[config.mk]
export PLATFORM = asap7
export DESIGN_NAME = us_ping_scheduler
export DESIGN_NICKNAME = d
export VERILOG_FILES = /design/src/rtl/us_sched_pkg.sv /design/src/rtl/us_echo_timer.sv /design/src/rtl/us_ping_scheduler.sv
export SDC_FILE = /design/constraint.sdc
export NUM_CORES = 1
export LEC_CHECK = 0
export ABC_AREA = 1
export BUFFER_PORTS_ARGS = -buffer_cell BUFx4_ASAP7_75t_R
export CELL_PAD_IN_SITES_DETAIL_PLACEMENT = 0
export CELL_PAD_IN_SITES_GLOBAL_PLACEMENT = 1
export CORE_MARGIN = 3
export CORE_UTILIZATION = 40
export CORNER = BC
export CTS_BUF_LIST = BUFx4_ASAP7_75t_R BUFx8_ASAP7_75t_R
export DETAILED_ROUTE_END_ITERATION = 16
export PLACE_DENSITY = 0.69
export SLEW_MARGIN = 30
export SYNTH_ARGS = -nofsm -noshare
export SYNTH_HDL_FRONTEND = slang
export SYNTH_SLANG_ARGS = --single-unit
[constraint.sdc]
# times in ps, capacitances in fF
create_clock -name CLK -period 260 [get_ports CLK]
set_input_delay 13 -clock CLK [delete_from_list [all_inputs] [get_ports CLK]]
set_output_delay 13 -clock CLK [all_outputs]
set_load 2 [all_outputs]
[src/rtl/us_sched_pkg.sv]
// rtl/us_sched_pkg.sv - shared types, sensor indices and round-robin helper for the ping scheduler
package us_sched_pkg;

    typedef enum logic [2:0] {
        IDLE,
        TRIG,
        HOLDOFF,
        WAIT_RISE,
        MEASURE,
        DONE,
        FAIL,
        GUARD
    } sched_state_t;

    localparam logic [1:0] US_FRONT      = 2'd0;
    localparam logic [1:0] US_SIDE_FRONT = 2'd1;
    localparam logic [1:0] US_SIDE_BACK  = 2'd2;

    localparam logic [7:0] DIST_MAX = 8'd255;

    // First enabled sensor at or after start, wrapping modulo 3; lowest offset wins.
    function automatic logic [1:0] next_sel(input logic [2:0] en, input logic [1:0] start);
        logic [2:0] s;
        next_sel = start;
        for (int k = 2; k >= 0; k--) begin
            s = {1'b0, start} + 3'(k);
            if (s >= 3'd3)
                s = s - 3'd3;
            if (en[s[1:0]])
                next_sel = s[1:0];
        end
    endfunction

endpackage

[src/rtl/us_echo_timer.sv]
// rtl/us_echo_timer.sv - echo synchronizer and divider-free echo-width to centimetre counter
module us_echo_timer
    import us_sched_pkg::*;
#(
    parameter int CYCLES_PER_CM = 2900
) (
    input  logic       CLK,
    input  logic       RESET,
    input  logic [2:0] echo_in,
    input  logic [1:0] sel,
    input  logic       clear,
    input  logic       count_en,
    output logic       echo_sync,
    output logic [7:0] cm
);

    localparam int SUB_W = (CYCLES_PER_CM > 1) ? $clog2(CYCLES_PER_CM) : 1;

    logic [2:0]       sync1;
    logic [2:0]       sync2;
    logic [SUB_W-1:0] sub_cnt;

    always_ff @(posedge CLK) begin
        if (RESET) begin
            sync1   <= 3'b000;
            sync2   <= 3'b000;
            sub_cnt <= '0;
            cm      <= 8'd0;
        end else begin
            sync1 <= echo_in;
            sync2 <= sync1;
            if (clear) begin
                sub_cnt <= '0;
                cm      <= 8'd0;
            end else if (count_en) begin
                // Whole centimetres only: the partial sub-count is simply dropped at the end.
                if (sub_cnt == SUB_W'(CYCLES_PER_CM - 1)) begin
                    sub_cnt <= '0;
                    if (cm != DIST_MAX)
                        cm <= cm + 8'd1;
                end else begin
                    sub_cnt <= sub_cnt + 1'b1;
                end
            end
        end
    end

    assign echo_sync = sync2[sel];

endmodule

[src/rtl/us_ping_scheduler.sv]
// rtl/us_ping_scheduler.sv - round-robin trigger/echo sequencer for three single-pin ultrasonic rangers
module us_ping_scheduler
    import us_sched_pkg::*;
#(
    parameter int TRIG_CYCLES    = 250,
    parameter int HOLDOFF_CYCLES = 37500,
    parameter int CYCLES_PER_CM  = 2900,
    parameter int TIMEOUT_CYCLES = 1000000,
    parameter int GUARD_CYCLES   = 500000
) (
    input  logic       CLK,
    input  logic       RESET,
    input  logic [2:0] EN,
    input  logic [2:0] ECHO_IN,
    output logic [2:0] TRIG_OUT,
    output logic [2:0] TRIG_OE,
    output logic [7:0] DISTANCE_FRONT,
    output logic [7:0] DISTANCE_SIDE_FRONT,
    output logic [7:0] DISTANCE_SIDE_BACK,
    output logic [2:0] VALID,
    output logic [2:0] TIMEOUT,
    output logic       BUSY
);

    sched_state_t state;
    logic [1:0]   idx;
    logic [1:0]   rr_ptr;
    logic [1:0]   pick;
    logic [31:0]  cnt;
    logic         echo_sync;
    logic [7:0]   cm;
    logic         timer_clear;
    logic         timer_count;
    logic [7:0]   dist_wr;

    assign pick        = next_sel(EN, rr_ptr);
    assign timer_clear = (state == HOLDOFF);
    // The rising cycle seen in WAIT_RISE is part of the echo width, so it is counted too.
    assign timer_count = echo_sync && ((state == WAIT_RISE) || (state == MEASURE));
    assign dist_wr     = (state == FAIL) ? DIST_MAX : cm;
    assign BUSY        = (state != IDLE);

    us_echo_timer #(
        .CYCLES_PER_CM(CYCLES_PER_CM)
    ) u_echo_timer (
        .CLK      (CLK),
        .RESET    (RESET),
        .echo_in  (ECHO_IN),
        .sel      (idx),
        .clear    (timer_clear),
        .count_en (timer_count),
        .echo_sync(echo_sync),
        .cm       (cm)
    );

    always_ff @(posedge CLK) begin
        if (RESET) begin
            state               <= IDLE;
            idx                 <= US_FRONT;
            rr_ptr              <= US_FRONT;
            cnt                 <= 32'd0;
            TRIG_OUT            <= 3'b000;
            TRIG_OE             <= 3'b000;
            DISTANCE_FRONT      <= 8'd0;
            DISTANCE_SIDE_FRONT <= 8'd0;
            DISTANCE_SIDE_BACK  <= 8'd0;
            VALID               <= 3'b000;
            TIMEOUT             <= 3'b000;
        end else begin
            VALID <= 3'b000;
            case (state)
                IDLE: begin
                    if (EN != 3'b000) begin
                        idx      <= pick;
                        rr_ptr   <= (pick == US_SIDE_BACK) ? US_FRONT : pick + 2'd1;
                        TRIG_OUT <= 3'b001 << pick;
                        TRIG_OE  <= 3'b001 << pick;
                        cnt      <= 32'd0;
                        state    <= TRIG;
                    end
                end
                TRIG: begin
                    if (cnt == 32'(TRIG_CYCLES - 1)) begin
                        TRIG_OUT <= 3'b000;
                        TRIG_OE  <= 3'b000;
                        cnt      <= 32'd0;
                        state    <= HOLDOFF;
                    end else begin
                        cnt <= cnt + 32'd1;
                    end
                end
                HOLDOFF: begin
                    if (cnt == 32'(HOLDOFF_CYCLES - 1)) begin
                        cnt   <= 32'd0;
                        state <= WAIT_RISE;
                    end else begin
                        cnt <= cnt + 32'd1;
                    end
                end
                WAIT_RISE: begin
                    if (echo_sync) begin
                        cnt   <= 32'd0;
                        state <= MEASURE;
                    end else if (cnt == 32'(TIMEOUT_CYCLES - 1)) begin
                        state <= FAIL;
                    end else begin
                        cnt <= cnt + 32'd1;
                    end
                end
                MEASURE: begin
                    if (!echo_sync) begin
                        state <= DONE;
                    end else if (cnt == 32'(TIMEOUT_CYCLES - 1)) begin
                        state <= FAIL;
                    end else begin
                        cnt <= cnt + 32'd1;
                    end
                end
                DONE, FAIL: begin
                    case (idx)
                        US_FRONT:      DISTANCE_FRONT      <= dist_wr;
                        US_SIDE_FRONT: DISTANCE_SIDE_FRONT <= dist_wr;
                        default:       DISTANCE_SIDE_BACK  <= dist_wr;
                    endcase
                    VALID        <= 3'b001 << idx;
                    TIMEOUT[idx] <= (state == FAIL);
                    cnt          <= 32'd0;
                    state        <= GUARD;
                end
                GUARD: begin
                    if (cnt == 32'(GUARD_CYCLES - 1)) begin
                        cnt   <= 32'd0;
                        state <= IDLE;
                    end else begin
                        cnt <= cnt + 32'd1;
                    end
                end
                default: state <= IDLE;
            endcase
        end
    end

endmodule

==> results.sh, run 1 <==
export IMPL_drt_total_wl_um=1780
export IMPL_cts_repair_resized=0
export IMPL_rr_worst_depth=10
export IMPL_first_pass_iters=2
export IMPL_final_cell_mix="NAND2x1 (120), INVx1 (107), NOR2x1 (102), DFFHQNx1 (98), AOI21x1 (68)"
export IMPL_overflow=0
export IMPL_cts_max_level=3
export IMPL_power_density_mw_per_mm2=15600
export IMPL_clk_pin_slew_ps=26
export IMPL_multiInputGateArea_um2=53.1
export IMPL_hp_class="in2reg"
export IMPL_pin_count=45
export IMPL_setup_violations=0
export IMPL_m2Wirelength_um=812
export IMPL_rsz0062_at_grt="false"
export IMPL_rrSetupSlack_ps=12
export IMPL_synth_seq_cells=98
export IMPL_preCtsSetupSlack_ps=17.3
export IMPL_layout_drive_gt1_share_pct=26.5
export IMPL_slew_viol_final=0
export IMPL_cts_tree="built"
export IMPL_core_area_um2=218
export IMPL_die_w_um=21.0
export IMPL_finClkSkew_ps=4.60
export IMPL_r2r_end="cnt[9]"
export IMPL_avgRoutedWirePerCell_um=1.90
export IMPL_track_usage_pct=4.99
export IMPL_first_iter_violations=137
export IMPL_synthesis_instances=757
export IMPL_n_antenna_cell=0
export IMPL_final_net_count=829
export IMPL_arrival_ps=288
export IMPL_yosys_area_share_simple_pct=36.5
export IMPL_synth_xor_area_share_pct=5.36
export IMPL_setup_tns_ps=0
export IMPL_yosysUniqueCellTypes=38
export IMPL_tightestPinTransition_ps=90.7
export IMPL_grt_max_degree=34
export IMPL_ant_nets=0
export IMPL_cp_cell_sequence="BUFx3 > INVx4 > NAND2x2 > NOR2x2 > NOR2x2 > AOI21x1 > INVx1 > NAND2x2 > NOR2x2 > NOR3x1"
export IMPL_viasPerCell=6.34
export IMPL_worstHoldPathCells=3
export IMPL_syn_avg_cell_area_um2=0.119
export IMPL_slowest_stage="DFFHQNx1"
export IMPL_critPathMaxStageDelay_ps=46
export IMPL_leakage_nw=64.0
export IMPL_crit_type="reg2reg"
export IMPL_critPathMostFrequentCell="NOR2x2"
export IMPL_yosysWarnings=1
export IMPL_synth_seq_area_share_pct=31.8
export IMPL_drc=0
export IMPL_postCtsSetupRepairBufs=0
export IMPL_num_rows=54
export IMPL_port_buffer_count=44
export IMPL_seqCellArea_um2=28.6
export IMPL_finalHoldViolCount=1
export IMPL_synth_comb_area_leader="simple AND/OR/NAND/NOR gates"
export IMPL_synth_compound_area_share_pct=17.2
export IMPL_nFillCells=1142
export IMPL_gp_congestion=0.592
export IMPL_wl_m3_um=797
export IMPL_path_buf_inv=3
export IMPL_grt_pass1_vias=5544
export IMPL_cts_max_path_buffers=2
export IMPL_status="finished, violations left"
export IMPL_synth_area_um2=89.8
export IMPL_wl_m4_um=139
export IMPL_clk_latency_ps=52
export IMPL_cts_root_buffer="BUFx4"
export IMPL_grt_pass1_wl_um=2840
export IMPL_clock_fmax_mhz=4030
export IMPL_worstSetupEndpointType="register"
export IMPL_ir_drop_v=0.00446
export IMPL_synthAdderAreaFrac_pct=0
export IMPL_cts_hold_buffers=11
export IMPL_numCtsBuffers=9
export IMPL_area_growth_pct=12.3
export IMPL_post_dp_hpwl_um=1420
export IMPL_hp_start="RESET"
export IMPL_finalCritPeriodShare_pct=95.4
export IMPL_slew_headroom_pct=71.7
export IMPL_fin_hold_ws_ps=-0.370
export IMPL_crit_required_ps=300
export IMPL_drv_cap=0
export IMPL_cp_start_kind="register"
export IMPL_hold_end="TRIG_OE[2]"
export IMPL_start_util_pct=41.2
export IMPL_setup_ws_ps=12.0
export IMPL_final_common_cell="NAND2x1"
export IMPL_cts_sinks=98
export IMPL_synth_nets=765
export IMPL_post_route_min_period_ps=248
export IMPL_dieArea_um2=440
export IMPL_cp_max_fo=8
export IMPL_r2r_start="state[0]"
export IMPL_violations="negative hold slack"
export IMPL_via_count=5921
export IMPL_cp_top_family="simple AND/OR/NAND/NOR gates"
export IMPL_fp_dieH_um=21.0
[power by group]
part / total (mW) / internal (mW) / leakage, nW / switching (mW)
Clock: 0.359 / 0.115 / 1.44 / 0.244
Sequential: 0.645 / 0.617 / 16.1 / 0.0279
Combinational: 0.571 / 0.204 / 46.5 / 0.367
[cells in the mapped netlist]
cell type	count	area share [%]
NAND2x1	120	12
INVx1	107	5.2
NOR2x1	102	9.9
DFFHQNx1	98	32
AOI21x1	68	8.8
AO21x1	32	3.1
AND3x1	30	2.9
XOR2x2	26	4.6
AND2x2	21	2.0
NOR2x2	19	3.1
OAI21x1	16	2.1
BUFx2	15	1.2
OR4x1	12	1.4
OA21x2	11	1.2
OR2x2	10	0.97
INVx2	9	0.58
NAND3x1	9	1.6
OA211x2	9	1.2
AND4x1	6	0.68
BUFx3	5	0.49
NAND2x2	4	0.65
XNOR2x2	4	0.71
AO21x2	3	0.34
BUFx4f	3	0.39
NOR3x1	3	0.54
BUFx12f	2	0.58
BUFx6f	2	0.32
AND2x4	1	0.16
AND3x2	1	0.11
AND3x4	1	0.23
AND5x1	1	0.13
AOI211x1	1	0.19
AOI221x1	1	0.23
INVx3	1	0.081
INVx4	1	0.097
INVx6	1	0.13
NOR3x2	1	0.32
OR3x1	1	0.097
[worst reg2reg max path: cells and delay by family, from the launching register on]
| kind | cells | stage delay [ps] |
|---|---|---|
| AND/OR/NAND/NOR | 6 | 109 |
| buffers and inverters | 3 | 58 |
| flip-flops | 1 | 46 |
| AO/OA/AOI/OAI | 1 | 24 |
[routing by layer]
metal / track usage [%] / part of all wire [%] / vias to the layer above
M2: 12.3 / 46 / 3218
M4: 1.68 / 7.8 / 27
M3: 9.21 / 45 / 183
M6: 0 / 0 / 0
M5: 1.08 / 1.5 / 0
M7: 0 / 0 / -
M1: - / - / 2493
[worst max path at each step]
| stage | start | endpoint | cells after the start |
|---|---|---|---|
| 2_1_floorplan | cnt[0] | cnt[31] | 11 |
| 3_3_place_gp | state[0] | cnt[14] | 10 |
| 3_5_place_dp | state[0] | cnt[14] | 10 |
| 4_1_cts | cnt[0] | cnt[18] | 10 |
| 5_1_grt | cnt[0] | cnt[9] | 10 |
| 6_report | state[0] | cnt[9] | 10 |
[logic make-up (layout without fill, tap and decap cells)]
kind of cell / count (synthesis) / after routing
DFF: 98 / 98
xor gates and xnor gates: 30 / 30
AOI/OAI and AO/OA: 141 / 141
and+or+nand+nor: 342 / 342
buffers and inverters: 146 / 215
[area by class of cell]
class | count | area share, %
sequential | 98 | 28.3
timing repair buffer | 80 | 7.47
tap | 108 | 3.12
clock buffer | 9 | 0.911
clock inverter | 7 | 2.10
inverter | 119 | 5.44
multi-input combinational | 513 | 52.6
[flip-flops by register name, indices dropped and copies added, names as in the netlist]
name and flops:
idx 2, u_echo_timer.cm 8, DISTANCE_SIDE_FRONT 8, DISTANCE_SIDE_BACK 8
VALID 3, u_echo_timer.sync2 3, rr_ptr 2, u_echo_timer.sync1 3
state 3, cnt 32, u_echo_timer.sub_cnt 12, DISTANCE_FRONT 8
TRIG_OE 3, TIMEOUT 3
[through the flow]
step | power, mW | instance area (µm²) | cells | utilization [%]
floorplan | 1.16 | 89.8 | 757 | -
global placement | 1.24 | 97.0 | 907 | 44.5
detailed placement | 1.24 | 97.0 | 907 | 44.5
CTS | 1.59 | 101 | 934 | 46.2
global route | 1.63 | 101 | 934 | 46.2
finish | 1.57 | 101 | 934 | 46.2
Note: power is estimated with default switching activity, not from simulation.
==> run 2, diff against run 1 <==
Settings changed: RECOVER_POWER set to 50, SYNTH_HIERARCHICAL set to 1, SYNTH_MINIMUM_KEEP_SIZE set to 0.
==> run 2 against run 1 <==
The run now ends clean. Combinational power about the same. Fmax shrank 0.54%. Die area shrank 1.6%. Area after synthesis shrank 2.2%. Via count shrank 4.0%. Worst setup slack lost 1.3 ps.
==> results.sh, run 2 <==
export IMPL_rrSetupSlack_ps=11
export IMPL_setup_ws_ps=10.6
export IMPL_overflow=0
export IMPL_setup_violations=0
export IMPL_m2Wirelength_um=741
export IMPL_fp_dieH_um=20.8
export IMPL_viasPerCell=6.14
export IMPL_p_int_mw=0.952
export IMPL_port_buffer_count=44
export IMPL_cp_max_fo=15
export IMPL_clk_pin_slew_ps=25
export IMPL_synth_area_leaders="DFFHQNx1 (33%), NOR2x1 (11%), NAND2x1 (10%), AOI21x1 (7.3%), INVx1 (5.7%)"
export IMPL_final_cell_mix="INVx1 (112), NOR2x1 (109), NAND2x1 (104), DFFHQNx1 (96), AOI21x1 (55)"
export IMPL_avgRoutedWirePerCell_um=1.77
export IMPL_clk_latency_ps=52
export IMPL_slew_viol_final=0
export IMPL_largestRegisters="cnt x32, u_echo_timer/sub_cnt x12"
export IMPL_top_register="cnt"
export IMPL_fin_hold_ws_ps=2.84
export IMPL_wl_m4_um=86
export IMPL_finalHoldViolCount=0
export IMPL_pin_count=45
export IMPL_worstHoldPathCells=4
export IMPL_cp_cell_sequence="INVx2 > INVx2 > AOI21x1 > AO32x1 > BUFx3 > INVx3 > AND3x4 > NOR2x2 > AO21x2 > NAND2x1 > OAI21x1 > BUFx10 > NOR2x1"
export IMPL_grt_pass1_wl_um=2660
export IMPL_die_w_um=20.8
export IMPL_ir_drop_v=0.00502
export IMPL_dieArea_um2=434
export IMPL_netlist_top_cell_by_area="DFFHQNx1"
export IMPL_synth_most_common_cell="INVx1"
export IMPL_yosysUniqueCellTypes=35
export IMPL_power_density_mw_per_mm2=15900
export IMPL_grt_max_degree=26
export IMPL_slowest_stage="DFFHQNx1"
export IMPL_worstSetupEndpointType="register"
export IMPL_num_rows=54
export IMPL_area_growth_pct=13.9
export IMPL_synth_seq_cells=98
export IMPL_cts_root_buffer="BUFx4"
export IMPL_post_route_min_period_ps=249
export IMPL_synthesis_instances=738
export IMPL_crit_required_ps=303
export IMPL_synthFlopType="DFFHQNx1"
export IMPL_nFillCells=1148
export IMPL_post_dp_hpwl_um=1330
export IMPL_preCtsSetupSlack_ps=-3.93
export IMPL_crit_type="reg2reg"
export IMPL_drc=0
export IMPL_start_util_pct=40.7
export IMPL_slew_headroom_pct=71.6
export IMPL_gp_congestion=0.545
export IMPL_drv_cap=0
export IMPL_cp_start_kind="register"
export IMPL_numCtsBuffers=9
export IMPL_finalCritPeriodShare_pct=95.9
export IMPL_cts_tree="built"
export IMPL_layout_drive_gt1_share_pct=26.9
export IMPL_wl_m3_um=778
export IMPL_leakage_nw=64.0
export IMPL_critPathMaxStageDelay_ps=45
export IMPL_synthArstFlopShare_pct=0
export IMPL_drt_total_wl_um=1640
export IMPL_grt_pass1_vias=5440
export IMPL_cp_top_family="buffers and inverters"
export IMPL_arrival_ps=292
export IMPL_critPathMostFrequentCell="INVx2"
export IMPL_cts_max_level=3
export IMPL_via_count=5686
export IMPL_clock_fmax_mhz=4010
export IMPL_placed_area_um2=95.9
export IMPL_tightestPinTransition_ps=91.0
export IMPL_track_usage_pct=4.67
export IMPL_cts_sinks=98
export IMPL_yosysTopAreaCellShare_pct=32.5
export IMPL_postLayoutCellArea_um2=100
export IMPL_synth_seq_area_share_pct=32.5
export IMPL_hold_end="u_echo_timer/sync1[2]"
export IMPL_synthTopCellsByCount="INVx1 (115), NOR2x1 (110), NAND2x1 (104)"
export IMPL_combPwrFrac_pct=36.1
export IMPL_ant_nets=0
export IMPL_syn_avg_cell_area_um2=0.119
export IMPL_path_buf_inv=5
export IMPL_finClkSkew_ps=4.92
export IMPL_hp_class="in2reg"
export IMPL_status="finished clean"
export IMPL_r2r_end="cnt[31]"
export IMPL_rsz0062_at_grt="true"
export IMPL_rr_worst_depth=13
export IMPL_power_switching_mw=0.637
export IMPL_synth_nets=746
export IMPL_n_antenna_cell=0
export IMPL_p_clk_share_pct=23.0
export IMPL_largest_reg_flops=32
export IMPL_first_iter_violations=102
export IMPL_hp_start="RESET"
export IMPL_core_area_um2=216
export IMPL_final_net_count=821
export IMPL_seqPwrFrac_pct=41.0
export IMPL_cts_max_path_buffers=2
export IMPL_final_common_cell="INVx1"
export IMPL_switching_share_pct=40.1
export IMPL_r2r_start="idx[0]"
export IMPL_yosysWarnings=33
export IMPL_synth_area_um2=87.9
export IMPL_first_pass_iters=4
-- run 2: how the worst max path moves through the flow --
stage	startpoint	endpoint	slack, ps	depth (start not counted)
global placement	idx[0]	cnt[16]	-1	11
finish	idx[0]	cnt[31]	11	13
CTS	idx[0]	cnt[20]	6	12
global route	idx[0]	cnt[31]	-1	13
detailed placement	idx[0]	cnt[1]	-4	11
floorplan	idx[0]	cnt[12]	-0.2	12
-- run 2: area by class of cell --
type | instances | area (µm²) | share of cell area (%)
clock buffer | 9 | 0.919 | 0.918
clock inverter | 7 | 1.55 | 1.54
inverter | 129 | 5.99 | 5.99
multi-input combinational | 489 | 51.7 | 51.7
sequential | 98 | 28.6 | 28.6
tap | 108 | 3.15 | 3.15
timing repair buffer | 86 | 8.14 | 8.13
-- run 2: routing by layer --
layer / vias to the layer above / GRT usage [%] / share of wire (%)
M1: 2439 / - / -
M2: 3054 / 11.2 / 45
M3: 164 / 9.11 / 48
M4: 29 / 1.08 / 5.3
M5: 0 / 1.16 / 1.8
M6: 0 / 0 / 0
M7: - / 0 / 0
-- run 2: kinds of logic (layout without fill, tap and decap cells) --
family | count (synthesis) | in the layout | share of synthesized area [%]
and+or+nand+nor | 321 | 321 | 36.8
buffers and inverters | 151 | 231 | 9.06
AOI/OAI and AO/OA | 148 | 148 | 18.0
DFF | 98 | 98 | 32.5
xor gates and xnor gates | 20 | 20 | 3.65
-- run 2: power groups by stage --
stage	registers (mW)	clock network, mW	logic (mW)
2_1_floorplan	0.669	0	0.474
3_5_place_dp	0.674	0	0.560
6_report	0.651	0.365	0.573
3_3_place_gp	0.674	0	0.557
4_1_cts	0.650	0.372	0.567
5_1_grt	0.654	0.390	0.605
-- run 2: tightest hold or removal path: stages --
cell and delay, ps:
BUFx2 10, BUFx4 20, NOR2x1 9, BUFx2 12
-- run 2: what timing repair did --
item / 4_1_cts / 5_1_grt
setup buffers: 0 / 2
hold buffers: 16 / 0
pin swaps: 1 / 3
gates resized for setup: 1 / 6
setup endpoints to repair: 5 / 34
endpoints found under the hold margin: 16 / 0
-- run 2: through the flow --
stage | total power [mW] | utilization, % | setup TNS [ps] | instances
2_1_floorplan | 1.14 | - | -2.00 | 738
3_3_place_gp | 1.23 | 44.4 | -2.08 | 892
3_5_place_dp | 1.23 | 44.4 | -7.62 | 892
4_1_cts | 1.59 | 46.1 | 0 | 924
5_1_grt | 1.65 | 46.4 | -2.38 | 926
6_report | 1.59 | 46.4 | 0 | 926
==> run 3, diff against run 2 <==
Clock period 260 ps to 280 ps, I/O delays scaled along.
==> run 3 against run 2 <==
Clock power shrank 14%. First-iteration DRC count grew 2.9%. Final cell count shrank 2.1%. Die area is the same. Register-to-register slack gained 6 ps. Sequential share of layout area grew 0.75 points. Power shrank 11%. Sequential power shrank 6.9%. Largest cell class unchanged. Highest routed layer unchanged.
==> results.sh, run 3 (synthesis gave the netlist of run 2 again) <==
export IMPL_slew_viol_final=0
export IMPL_crit_type="reg2reg"
export IMPL_ant_nets=0
export IMPL_drt_total_wl_um=1680
export IMPL_overflow=0
export IMPL_numCtsBuffers=9
export IMPL_clk_pin_slew_ps=23
export IMPL_post_dp_hpwl_um=1350
export IMPL_postCtsSetupRepairBufs=0
export IMPL_die_w_um=20.8
export IMPL_cp_startpoint="idx[0]"
export IMPL_tightestPinTransition_ps=196
export IMPL_grt_pass1_wl_um=2700
export IMPL_crit_required_ps=320
export IMPL_n_antenna_cell=0
export IMPL_via_count=5618
export IMPL_final_common_cell="INVx1"
export IMPL_clock_fmax_mhz=3800
export IMPL_use_m4_pct=1.64
export IMPL_slew_headroom_pct=38.9
export IMPL_p_clk_share_pct=22.0
export IMPL_clk_latency_ps=51
export IMPL_area_growth_pct=10.9
export IMPL_first_pass_iters=3
export IMPL_nFillCells=1148
export IMPL_viasPerCell=6.19
export IMPL_instances_no_fill=907
export IMPL_final_cell_mix="INVx1 (114), NOR2x1 (110), NAND2x1 (104), DFFHQNx1 (98), AOI21x1 (55)"
export IMPL_setup_tns_ps=0
export IMPL_seqPwrFrac_pct=42.7
export IMPL_gr_usage_m2_pct=11.1
export IMPL_cts_max_level=3
export IMPL_worstSetupEndpointType="register"
export IMPL_drc=0
export IMPL_setup_violations=0
export IMPL_drv_cap=0
export IMPL_top_register="cnt"
export IMPL_post_route_min_period_ps=263
export IMPL_rrSetupSlack_ps=17
export IMPL_pin_count=45
export IMPL_fp_dieH_um=20.8
export IMPL_largestRegisters="cnt x32, u_echo_timer/sub_cnt x12"
export IMPL_finClkSkew_ps=3.78
export IMPL_worstHoldPathCells=4
export IMPL_rr_worst_depth=12
export IMPL_power_switching_mw=0.567
export IMPL_cp_start_kind="register"
export IMPL_final_net_count=802
export IMPL_port_buffer_count=44
export IMPL_cts_max_path_buffers=2
export IMPL_hp_start="EN[2]"
export IMPL_dp_cells=881
export IMPL_num_rows=54
export IMPL_grtUsagem3_pct=9.29
export IMPL_layout_drive_gt1_share_pct=24.2
export IMPL_cts_sinks=98
export IMPL_cp_max_fo=15
export IMPL_grt_pass1_vias=5456
export IMPL_finalCritPeriodShare_pct=94.1
export IMPL_largest_reg_flops=32
export IMPL_rsz0062_at_grt="false"
export IMPL_finalHoldViolCount=0
export IMPL_hp_class="in2reg"
export IMPL_hold_end="idx[0]"
export IMPL_first_iter_violations=105
export IMPL_track_usage_pct=4.77
export IMPL_arrival_ps=303
export IMPL_start_util_pct=40.7
export IMPL_switching_share_pct=39.9
export IMPL_ir_drop_v=0.00418
export IMPL_cts_tree="built"
export IMPL_fin_hold_ws_ps=3.94
export IMPL_gp_congestion=0.556
export IMPL_status="finished clean"
export IMPL_grt_max_degree=43
export IMPL_leakage_nw=60.8
export IMPL_core_area_um2=216
export IMPL_dieArea_um2=434
export IMPL_r2r_start="idx[0]"
export IMPL_r2r_end="cnt[8]"
export IMPL_cts_root_buffer="BUFx4"
export IMPL_avgRoutedWirePerCell_um=1.85
export IMPL_p_int_mw=0.853
export IMPL_power_density_mw_per_mm2=14600
export IMPL_combPwrFrac_pct=35.3
export IMPL_grt_busiest_layer="M2"
[run 3: cell types whose count changed in the layout (fill, tap and decap cells not counted), sizes merged]
cell,previous run,this run
BUF,95,76
CKINVDC,3,2
INV,133,134
[run 3: worst max-delay path by stage]
stage / to
after floorplan: cnt[12]
after global placement: u_echo_timer/cm[5]
after detailed placement: u_echo_timer/cm[5]
after CTS: cnt[7]
after global routing: cnt[8]
final: cnt[8]
[run 3: cell type report]
cell class	instances	area (µm²)	area share, %
multi-input combinational	489	51.3	52.7
timing repair buffer	67	6.36	6.53
inverter	129	5.93	6.09
tap	108	3.15	3.23
clock inverter	7	1.14	1.17
sequential	98	28.6	29.3
clock buffer	9	0.919	0.943
[run 3: critical path, stage by stage, from the launching register on]
cell	delay [ps]
DFFHQNx1	42
INVx1	14
INVx1	12
AOI21x1	7
AO32x1	31
INVx2	12
AND3x1	24
NOR2x1	12
AO21x1	25
NAND2x1	15
OAI21x1	9
BUFx6f	22
NOR2x1	12
[run 3: power groups by stage]
stage / Sequential, mW / Clock, mW / Combinational, mW
3_5_place_dp: 0.628 / 0 / 0.502
6_report: 0.606 / 0.313 / 0.502
4_1_cts: 0.606 / 0.318 / 0.506
3_3_place_gp: 0.628 / 0 / 0.500
5_1_grt: 0.609 / 0.334 / 0.531
2_1_floorplan: 0.621 / 0 / 0.437
[run 3: layer usage]
| layer | vias up | share of wire [%] | wire, µm |
|---|---|---|---|
| M1 | 2402 | - | - |
| M3 | 146 | 47 | 795 |
| M5 | 0 | 1.8 | 30 |
| M6 | 0 | 0 | 0 |
| M2 | 3043 | 44 | 748 |
| M4 | 27 | 6.4 | 107 |
| M7 | - | 0 | 0 |
[run 3: through the flow]
stage	utilization, %	total power, mW	setup slack, ps	area, µm²
2_1_floorplan	-	1.06	0.436	87.9
3_3_place_gp	43.9	1.13	17.1	94.7
3_5_place_dp	43.9	1.13	17.1	94.7
4_1_cts	45.2	1.43	18.7	97.5
5_1_grt	45.2	1.47	1.48	97.4
6_report	45.2	1.42	16.6	97.4
[run 3: timing repair]
action                                  in CTS  in global routing
endpoints found under the setup margin       0                  1
gates resized for setup                      0                  1
hold buffers                                10                  0
endpoints found under the hold margin        6                  0
